==> src/rtl/frogger_cmp_pkg.sv <==
// Shared types and constants for the frogger compare arbiter.
// Default operand width matches the screen x-coordinate width.
package frogger_cmp_pkg;

   typedef enum logic [1:0] {
      IDLE = 2'd0,
      CMP  = 2'd1,
      RESP = 2'd2
   } state_t;

   localparam int DEFAULT_WIDTH = 10;

endpackage

==> src/rtl/cmp_stage.sv <==
// Registered unsigned WIDTH-bit "A greater than B" stage.
// Loads a new result only when enabled; holds it otherwise.
module cmp_stage
   import frogger_cmp_pkg::*;
#(
   parameter int WIDTH = DEFAULT_WIDTH
) (
   input  logic             clk,
   input  logic             reset,
   input  logic             en,
   input  logic [WIDTH-1:0] a,
   input  logic [WIDTH-1:0] b,
   output logic             gt
);

   logic gt_q;
   logic gt_d;

   always_comb begin
      gt_d = gt_q;
      if (en) begin
         gt_d = (a > b);
      end
   end

   always_ff @(posedge clk or negedge reset) begin
      if (!reset) begin
         gt_q <= 1'b0;
      end else begin
         gt_q <= gt_d;
      end
   end

   assign gt = gt_q;

endmodule

==> src/rtl/compare_arbiter.sv <==
// Round-robin arbiter sharing one registered A>B comparator among NUM_REQ
// requesters; captures the winner's operands and returns a tagged result.
module compare_arbiter
   import frogger_cmp_pkg::*;
#(
   parameter int NUM_REQ = 4,
   parameter int WIDTH   = DEFAULT_WIDTH,
   parameter int ID_W    = (NUM_REQ > 1) ? $clog2(NUM_REQ) : 1
) (
   input  logic                     clk,
   input  logic                     reset,
   input  logic [NUM_REQ-1:0]       req,
   input  logic [NUM_REQ*WIDTH-1:0] a_in,
   input  logic [NUM_REQ*WIDTH-1:0] b_in,
   output logic [NUM_REQ-1:0]       gnt,
   output logic                     busy,
   output logic                     done,
   output logic [ID_W-1:0]          done_id,
   output logic                     a_gt_b
);

   localparam logic [ID_W:0]   NUM_REQ_W = (ID_W+1)'(NUM_REQ);
   localparam logic [ID_W-1:0] LAST_ID   = ID_W'(NUM_REQ - 1);

   state_t             state_q, state_d;
   logic [ID_W-1:0]    ptr_q, ptr_d;
   logic [ID_W-1:0]    id_q, id_d;
   logic [WIDTH-1:0]   op_a_q, op_a_d;
   logic [WIDTH-1:0]   op_b_q, op_b_d;
   logic [NUM_REQ-1:0] gnt_q, gnt_d;
   logic               done_q, done_d;
   logic [ID_W-1:0]    done_id_q, done_id_d;
   logic               a_gt_b_q, a_gt_b_d;

   logic               win_found;
   logic [ID_W-1:0]    win_id;
   logic [ID_W:0]      scan_sum;
   logic [ID_W-1:0]    scan_idx;
   logic               stage_gt;

   // Scan from ptr upward with an explicit wrap so non-power-of-two counts work.
   always_comb begin
      win_found = 1'b0;
      win_id    = '0;
      scan_sum  = '0;
      scan_idx  = '0;
      for (int k = 0; k < NUM_REQ; k++) begin
         scan_sum = {1'b0, ptr_q} + (ID_W+1)'(k);
         if (scan_sum >= NUM_REQ_W) begin
            scan_sum = scan_sum - NUM_REQ_W;
         end
         scan_idx = scan_sum[ID_W-1:0];
         if (!win_found && req[scan_idx]) begin
            win_found = 1'b1;
            win_id    = scan_idx;
         end
      end
   end

   always_comb begin
      state_d   = state_q;
      ptr_d     = ptr_q;
      id_d      = id_q;
      op_a_d    = op_a_q;
      op_b_d    = op_b_q;
      gnt_d     = '0;
      done_d    = 1'b0;
      done_id_d = done_id_q;
      a_gt_b_d  = a_gt_b_q;
      case (state_q)
         IDLE: begin
            if (win_found) begin
               op_a_d  = a_in[win_id*WIDTH +: WIDTH];
               op_b_d  = b_in[win_id*WIDTH +: WIDTH];
               id_d    = win_id;
               ptr_d   = (win_id == LAST_ID) ? '0 : win_id + 1'b1;
               gnt_d   = NUM_REQ'(1) << win_id;
               state_d = CMP;
            end
         end
         CMP: begin
            state_d = RESP;
         end
         RESP: begin
            done_d    = 1'b1;
            done_id_d = id_q;
            a_gt_b_d  = stage_gt;
            state_d   = IDLE;
         end
         default: begin
            state_d = IDLE;
         end
      endcase
   end

   always_ff @(posedge clk or negedge reset) begin
      if (!reset) begin
         state_q   <= IDLE;
         ptr_q     <= '0;
         id_q      <= '0;
         op_a_q    <= '0;
         op_b_q    <= '0;
         gnt_q     <= '0;
         done_q    <= 1'b0;
         done_id_q <= '0;
         a_gt_b_q  <= 1'b0;
      end else begin
         state_q   <= state_d;
         ptr_q     <= ptr_d;
         id_q      <= id_d;
         op_a_q    <= op_a_d;
         op_b_q    <= op_b_d;
         gnt_q     <= gnt_d;
         done_q    <= done_d;
         done_id_q <= done_id_d;
         a_gt_b_q  <= a_gt_b_d;
      end
   end

   cmp_stage #(
      .WIDTH(WIDTH)
   ) u_cmp_stage (
      .clk  (clk),
      .reset(reset),
      .en   (state_q == CMP),
      .a    (op_a_q),
      .b    (op_b_q),
      .gt   (stage_gt)
   );

   assign gnt     = gnt_q;
   assign busy    = (state_q != IDLE);
   assign done    = done_q;
   assign done_id = done_id_q;
   assign a_gt_b  = a_gt_b_q;

endmodule

==> config.mk <==
export PLATFORM = asap7
export DESIGN_NAME = compare_arbiter
export DESIGN_NICKNAME = d
export VERILOG_FILES = /design/src/rtl/frogger_cmp_pkg.sv /design/src/rtl/cmp_stage.sv /design/src/rtl/compare_arbiter.sv
export SDC_FILE = /design/constraint.sdc
export NUM_CORES = 1
export LEC_CHECK = 0
export BUFFER_PORTS_ARGS = -buffer_cell BUFx2_ASAP7_75t_R
export CORE_ASPECT_RATIO = 0.7
export CORE_MARGIN = 1.2
export CORE_UTILIZATION = 25
export CORNER = BC
export CTS_CLUSTER_DIAMETER = 20
export DETAILED_ROUTE_END_ITERATION = 12
export HOLD_SLACK_MARGIN = 3.0
export PLACE_DENSITY_LB_ADDON = 0.15
export SYNTH_ARGS = -nofsm -noshare
export SYNTH_HDL_FRONTEND = slang
export SYNTH_HIERARCHICAL = 1
export SYNTH_MINIMUM_KEEP_SIZE = 0
export SYNTH_SLANG_ARGS = --single-unit
==> constraint.sdc <==
# times in ps, capacitances in fF
create_clock -name clk -period 240 [get_ports clk]
set_input_delay 48 -clock clk [delete_from_list [all_inputs] [get_ports clk]]
set_output_delay 48 -clock clk [all_outputs]
set_load 0.5 [all_outputs]
==> results.toml, run 1 <==
[run]
max-cap-violations = 0

[floorplan]
dieArea_sq_um = 232
io-pin-count = 95
row_count = 39
fp.coreArea_sq_um = 160
start_util = 0.255
die_x_microns = 17.7
die_y_microns = 13.1

[finish]
finalNetCount = 528
layout_common_cells = "94 x BUFx2, 80 x OA211x2, 50 x INVx1"
layout_commonest_cell = "BUFx2"
area.growth.synth_to_final_pct = 24.9
drive_gt1_frac = 0.501
diodes = 0
fin_util = 0.319

[place]
port_buffers = 94
dp_hpwl_microns = 953
place_congestion = 0.537

[worst_setup_path]
start_kind = "flop"
slowest_delay_ps = 62
crit_arrival_ps = 261
crit_top_cell = "OA211x2"
path_class = "flop to flop"
worst_setup_path_end_kind = "flop"
cp_max_fo = 14
cp_cell_sequence = "INVx1 > AOI221x1 > BUFx3 > OA211x2 > OR4x1 > OA211x2"
cp.required_ps = 278
slowest_stage = "DFFASRHQNx1"

[synthesis]
syn_inst = 324
yosysSeqAreaShare = 0.325
syn_avg_cell_area_sq_um = 0.126
yosys_warnings = 33
ys_ff_latch = 35
ys_types = 36
syn-cell-area_sq_um = 40.9

[pwr]
vdd_drop_max_v = 0.00789
powerDensity_mw_per_mm2 = 35100
leakage_nw = 25.7

[routing]
route.final.wire_length_microns = 1210
drc_errors = 0
drt_first_pass_iters = 4
vias_per_cell = 7.21
via_count = 3759
drtIter0Drc = 119
antenna_left = 0
wl_per_cell_microns = 2.32

[cts]
cts_setup_buffers = 0
h-tree-depth = 2
cts_buffer_depth = 2
cts.clk_slew.worst_paths_ps = 19
clk_latency_ps = 42
numCtsBuffers = 5
cts_tree = "built"
hold_buffers = 0
cts.sinks = 35
postCtsResizedCells = 0
cts-root-buf = "BUFx4"

[timing]
slew_headroom = 0.598
post-route-period-util = 0.927
setup_viol = 0
hold_violations = 0
rsz0062_at_grt = "false"
final_max_slew_viol_count = 0
tns_ps = 0
tightest_slew_ps = 129
clock_skew_ps = 2.94
finalCriticalPeriod_ps = 223
fmax_ghz = 4.49

[global_routing]
first_global_vias = 3377
overflow = 0
grt_usage = 0.0614
grt_first_pass_wirelength_microns = 1810
grt_start_max_net_pins = 41

[status]
outcome = "finished, final reports clean"

[worst_hold_path]
holdCritPathClass = "input pin to asynchronous set/reset pin"
[routing by layer]
layer	routed length, microns	vias up	track usage	share of wire
M2	578	2099	0.165	0.48
M1	-	1371	-	-
M7	0	-	0	0
M5	49	2	0.0156	0.041
M6	0	0	0	0
M3	463	224	0.0960	0.38
M4	116	63	0.0251	0.096
[path summary, 6_finish.rpt]
kind,end,from,slack [ps],depth (start not counted)
setup reg to reg,op_b_q[4]$_DFFE_PN0P_,ptr_q[1]$_DFFE_PN0P_,17,6
min in group clk,op_a_q[7]$_DFFE_PN0P_,a_in[37],37,3
max in group asynchronous,op_b_q[4]$_DFFE_PN0P_,reset,189,1
hold reg to reg,id_q[1]$_DFFE_PN0P_,id_q[1]$_DFFE_PN0P_,41,1
setup / recovery,op_b_q[4]$_DFFE_PN0P_,ptr_q[1]$_DFFE_PN0P_,17,6
hold / removal,gnt[0]$_DFF_PN0_,reset,19,1
[critical path: cells and delay by family (launching register included)]
kind | cells | cell delay, ps
buf+inv | 2 | 51
simple gates | 1 | 30
compound gates | 3 | 73
flops | 1 | 62
[report_power, final]
group | switching, mW | total [mW] | internal, mW
Clock | 0.0846 | 0.142 | 0.0570
Combinational | 0.558 | 1.17 | 0.612
Sequential | 0.0960 | 0.483 | 0.387
[cells by family (layout without fill, tap and decap cells)]
family | Yosys count | after routing | synth area share
XOR/XNOR | 7 | 7 | 0.0285
buffers and inverters | 82 | 168 | 0.121
flip-flops | 35 | 35 | 0.325
adder cells (fa/ha/maj) | 2 | 2 | 0.00642
AO/OA/AOI/OAI | 125 | 125 | 0.350
AND/OR/NAND/NOR | 71 | 71 | 0.167
other | 2 | 35 | 0.00214
[metrics by stage]
| step | power, mW | std cells | hold slack (ps) | setup WS (ps) | area [sq um] |
|---|---|---|---|---|---|
| 2_1_floorplan | 1.50 | 357 | 31.1 | 44.1 | 42.3 |
| 3_3_place_gp | 1.66 | 513 | 41.6 | 19.6 | 50.3 |
| 3_5_place_dp | 1.66 | 513 | 41.2 | 17.7 | 50.3 |
| 4_1_cts | 1.80 | 521 | 23.2 | 18.9 | 51.1 |
| 5_1_grt | 1.87 | 521 | 20.4 | 12.9 | 51.1 |
| 6_report | 1.79 | 521 | 18.5 | 17.5 | 51.1 |
[final cells by class]
type | instances | area, sq um
inverter | 51 | 2.27
tap | 78 | 2.27
fill | 851 | 109
clock inverter | 3 | 0.233
tie | 35 | 1.53
clock buffer | 5 | 0.510
timing repair buffer | 109 | 8.40
multi-input combinational | 205 | 22.6
sequential | 35 | 13.3
[state kept, by name, indices dropped and copies added (netlist names)]
signal          cells
ptr_q               2
a_gt_b              1
op_b_q             10
gnt                 4
done_id             2
u_cmp_stage/gt      1
id_q                2
done                1
op_a_q             10
state_q             2
[cells in the mapped netlist]
master       count  area [sq um]
NOR2x1           5         0.437
XNOR2x2          3         0.481
AND5x1           1         0.117
OA222x2          1         0.175
AND2x2           4         0.350
NAND3x2          1         0.292
MAJx2            2         0.262
BUFx3            3         0.262
AND3x1           3         0.262
TIEHIx1          2        0.0875
AOI221x1         2         0.408
AO21x1          22          1.92
NAND2x2          1         0.146
OR2x2            2         0.175
INVx4            1        0.0875
DFFASRHQNx1     35          13.3
AOI22x1          1         0.146
AO22x1           3         0.394
XOR2x2           1         0.160
OR3x1            4         0.350
OA22x2           1         0.146
OA211x2         80          9.33
BUFx6f           5         0.729
BUFx2           23          1.68
AO32x1           3         0.350
AO222x2          1         0.175
AO221x2          1         0.160
AOI21x1          1         0.117
XNOR2x1          3         0.525
OR4x1           20          2.04
OA21x2           6         0.612
AO221x1          1         0.146
INVx1           50          2.19
AND4x1           3         0.306
NAND2x1         27          2.36
OAI21x1          2         0.233
Power figures use the tool's default switching activity.
==> inputs of run 2 (changes only) <==
CORE_ASPECT_RATIO = not set   (was 0.7)
RECOVER_POWER = 50   (was not set)
==> run 2 against run 1 <==
Effect of this change: clock skew is 0.74 ps lower; non-clock buffer count down 4; register-to-register slack got worse by 13 ps; core utilization up 0.54 points; first-iteration DRC count fell by 30%; fmax down 5.6%; largest power group unchanged; critical path depth fell by 1; global-route usage increased by 0.33 points; total power grew 0.62%.
==> results.toml, run 2 (synthesized netlist as in run 1, its figures left out) <==
[worst_setup_path]
path_class = "flop to flop"
worst_setup_path_end_kind = "flop"
crit_top_cell = "OA211x2"
start_kind = "flop"
cp_max_fo = 40
cp_cell_sequence = "OAI21x1 > AO221x2 > OA211x2 > OR4x1 > OA211x2"
cp.required_ps = 277
crit_arrival_ps = 273
slowest_stage = "AO221x2"
worstPathBufferInverterCount = 0
slowest_delay_ps = 57
path_delay_family = "compound AO/OA/AOI/OAI gates"

[floorplan]
start_util = 0.258
row_count = 46
io-pin-count = 95
die_x_microns = 15.2
dieArea_sq_um = 231
die_y_microns = 15.2
fp.coreArea_sq_um = 158

[cts]
cts_tree = "built"
h-tree-depth = 2
cts.clk_slew.worst_paths_ps = 16
numCtsBuffers = 5
cts_buffer_depth = 2
hold_buffers = 0
cts.sinks = 35
clk_latency_ps = 42
cts_setup_buffers = 0
cts-root-buf = "BUFx4"
postCtsResizedCells = 0

[place]
place_congestion = 0.561
port_buffers = 94
placed_area_sq_um = 50.3
post-place-ws_ps = 2.91
dp_cells = 523
dp_hpwl_microns = 941

[global_routing]
first_global_vias = 3599
grt_first_pass_wirelength_microns = 1880
grt_start_max_net_pins = 41
overflow = 0
grt_usage = 0.0648

[timing]
fmax_ghz = 4.24
clock_skew_ps = 2.20
slew_headroom = 0.595
final_max_slew_viol_count = 0
setup_viol = 0
finalCriticalPeriod_ps = 236
hold_violations = 0
layout_setup_ws_ps = 4.26
rsz0062_at_grt = "false"
tightest_slew_ps = 130
post-route-period-util = 0.982
tns_ps = 0

[finish]
layout_commonest_cell = "BUFx2"
fill_cells = 835
diodes = 0
postLayoutCellArea_sq_um = 51.3
area.growth.synth_to_final_pct = 25.4
finalNetCount = 524
stdcell_count = 531
drive_gt1_frac = 0.497
layout_common_cells = "95 x BUFx2, 80 x OA211x2, 50 x INVx1"

[pwr]
total_power_mw = 1.81
powerDensity_mw_per_mm2 = 35200
leakage_nw = 25.5
vdd_drop_max_v = 0.00667

[routing]
via_count = 3760
drtIter0Drc = 83
wl_per_cell_microns = 2.37
route.final.wire_length_microns = 1260
drt_first_pass_iters = 3
wl_m2_microns = 477
wl_m4_microns = 87
dr_wl_m3_microns = 596
vias_per_cell = 7.08
antenna_left = 0
drc_errors = 0

[worst_hold_path]
holdCritPathClass = "input pin to asynchronous set/reset pin"

[status]
outcome = "finished, final reports clean"

[run]
max-cap-violations = 0
[run 2: cell type report]
| type | count | area, sq um | area share |
|---|---|---|---|
| Timing Repair Buffer | 105 | 7.99 | 0.156 |
| Sequential cell | 35 | 13.3 | 0.259 |
| Multi-Input combinational cell | 205 | 22.6 | 0.441 |
| Clock buffer | 8 | 0.933 | 0.0182 |
| Tap cell | 92 | 2.68 | 0.0523 |
| Tie cell | 35 | 1.53 | 0.0299 |
| Inverter | 51 | 2.27 | 0.0444 |
[run 2: path summary, 6_finish.rpt]
| path | slack [ps] | to | cells past startpoint | start |
|---|---|---|---|---|
| setup / recovery | 4 | op_a_q[8]$_DFFE_PN0P_ | 5 | ptr_q[1]$_DFFE_PN0P_ |
| hold / removal | 23 | ptr_q[1]$_DFFE_PN0P_ | 1 | reset |
| setup reg to reg | 4 | op_a_q[8]$_DFFE_PN0P_ | 5 | ptr_q[1]$_DFFE_PN0P_ |
| hold reg to reg | 43 | id_q[1]$_DFFE_PN0P_ | 1 | id_q[1]$_DFFE_PN0P_ |
| max in group asynchronous | 187 | op_a_q[8]$_DFFE_PN0P_ | 1 | reset |
| min in group clk | 38 | op_b_q[4]$_DFFE_PN0P_ | 3 | b_in[34] |
[run 2: routing by layer]
layer | track usage | share of wire | vias to the layer above
M7 | 0 | 0 | -
M6 | 0 | 0 | 0
M5 | 0.0313 | 0.076 | 0
M4 | 0.0177 | 0.069 | 80
M3 | 0.129 | 0.47 | 222
M2 | 0.137 | 0.38 | 2094
M1 | - | - | 1364
[run 2: power by group]
group          leakage, nW  internal, mW  switching [mW]
clock                0.728        0.0924          0.0764
combinational         20.6         0.601           0.553
sequential            4.14         0.387          0.0956
[run 2: through the flow]
stage          hold WS, ps   util
2_1_floorplan         31.1      -
3_3_place_gp          42.0  0.318
3_5_place_dp          42.4  0.318
4_1_cts               28.6  0.324
5_1_grt               26.5  0.324
6_report              22.9  0.324
==> inputs of run 3 (changes only) <==
REMOVE_ABC_BUFFERS = 1   (was not set)
==> run 3 against run 2 <==
Effect of this change: via count shrank 4.5%; sequential cell count stayed put; final area is 0.82% higher; clock-buffer cell count stayed put; worst hold slack improved by 2.0 ps; critical path depth rose by 1; core utilization rose by 0.27 points; die area unchanged; global-route usage is 0.33 points lower; cell count rose by 1.3%; combinational power about the same.
==> results.toml, run 3 (synthesized netlist as in run 1, its figures left out) <==
[status]
outcome = "finished, final reports clean"

[cts]
cts_tree = "built"
cts.clk_slew.worst_paths_ps = 16
hold_buffers = 0
postCtsResizedCells = 0
h-tree-depth = 2
cts-root-buf = "BUFx4"
numCtsBuffers = 5
cts_buffer_depth = 2
cts_setup_buffers = 0
cts.sinks = 35
clk_latency_ps = 41

[worst_setup_path]
worst_setup_path_end_kind = "flop"
r2r_slack_ps = 20
startpoint = "ptr_q[1]$_DFFE_PN0P_"
r2r_cells = 6
cp.required_ps = 277
setup.worst_path.end = "op_a_q[1]$_DFFE_PN0P_"
r2r_end = "op_a_q[1]$_DFFE_PN0P_"
cp_max_fo = 17
crit_arrival_ps = 257
start_kind = "flop"
r2r-start = "ptr_q[1]$_DFFE_PN0P_"
path_class = "flop to flop"

[run]
max-cap-violations = 0

[pwr]
leakage_nw = 25.9
p_switching_mw = 0.713
seqPwrFrac = 0.265
total_power_mw = 1.81
pwr-share-comb = 0.643
powerDensity_mw_per_mm2 = 34900
vdd_drop_max_v = 0.00678
internal_power_mw = 1.09
p_clk_frac = 0.092
swShare = 0.395

[floorplan]
start_util = 0.258
dieArea_sq_um = 231
fp.coreArea_sq_um = 158
io-pin-count = 95
die_y_microns = 15.2
die_x_microns = 15.2
row_count = 46

[global_routing]
first_global_vias = 3600
grt_first_pass_wirelength_microns = 1790
grt_start_max_net_pins = 36
overflow = 0
grt_usage = 0.0615

[timing]
post-route-period-util = 0.918
final_max_slew_viol_count = 0
setup_viol = 0
slew_headroom = 0.625
rsz0062_at_grt = "false"
finalCriticalPeriod_ps = 220
worst_hold_slack_ps = 24.9
hold_violations = 0
layout_setup_ws_ps = 19.7
tns_ps = 0
tightest_slew_ps = 120
fmax_ghz = 4.54
clock_skew_ps = 1.90

[finish]
fill_cells = 838
stdcell_count = 538
ff_latch_area_sq_um = 13.3
multi_input_area_sq_um = 22.5
layout_common_cells = "95 x BUFx2, 80 x OA211x2, 50 x INVx1"
layout_commonest_cell = "BUFx2"
drive_gt1_frac = 0.502
diodes = 0
finalNetCount = 531
area.growth.synth_to_final_pct = 26.4

[routing]
dr_wl_m3_microns = 557
vias_per_cell = 6.67
wl_m4_microns = 85
drtIter0Drc = 56
route.final.wire_length_microns = 1160
wl_m2_microns = 450
drc_errors = 0
via_count = 3591
wl_per_cell_microns = 2.15
antenna_left = 0
drt_first_pass_iters = 4

[place]
place_congestion = 0.550
post-place-ws_ps = 11.6
dp_cells = 530
dp_hpwl_microns = 886
port_buffers = 94

[worst_hold_path]
holdCritPathClass = "input pin to asynchronous set/reset pin"
## run 3: cell count changes in the layout (fill, tap and decap cells not counted)
cell / before / now
NAND3x1: 0 / 1
NAND3x2: 1 / 0
BUFx3: 8 / 16
BUFx6f: 3 / 2
## run 3: routing by layer
layer  share of wire  GRT usage
M7                 0          0
M6                 0          0
M5             0.057     0.0261
M4             0.073     0.0198
M3              0.48      0.126
M2              0.39      0.127
## run 3: metrics by stage
stage	instance area [sq um]	util
5_1_grt	51.7	0.327
6_report	51.7	0.327
3_5_place_dp	50.9	0.321
4_1_cts	51.8	0.327
2_1_floorplan	39.7	-
3_3_place_gp	50.9	0.321
## run 3: layout make-up
class,instances,area share
inverters,51,0.0440
flip-flops and latches,35,0.257
well taps,92,0.0519
tie cells,35,0.0296
clock buffers,8,0.0181
multi-input cells,205,0.434
repair buffers,112,0.165
## run 3: worst min-delay path by stage
stage | start | endpoint | slack [ps] | depth (start not counted)
after floorplan | reset | a_gt_b$_DFFE_PN0P_ | 31 | 0
after global placement | id_q[1]$_DFFE_PN0P_ | id_q[1]$_DFFE_PN0P_ | 41 | 1
after detailed placement | id_q[1]$_DFFE_PN0P_ | id_q[1]$_DFFE_PN0P_ | 40 | 1
after CTS | reset | gnt[2]$_DFF_PN0_ | 27 | 1
after global routing | reset | gnt[2]$_DFF_PN0_ | 29 | 1
final | reset | gnt[2]$_DFF_PN0_ | 25 | 1
## run 3: worst max-delay path, cell delays in order (launching register included)
cell         delay (ps)
DFFASRHQNx1          61
OAI21x1              13
AO221x2              29
BUFx3                21
OA211x2              33
OR4x1                27
OA211x2              26
## run 3: power by group through the flow
stage,clock (mW),sequential (mW),combinational [mW]
floorplan,0,0.476,0.938
global placement,0,0.489,1.16
detailed placement,0,0.488,1.17
CTS,0.169,0.483,1.17
global route,0.176,0.487,1.22
finish,0.166,0.479,1.16
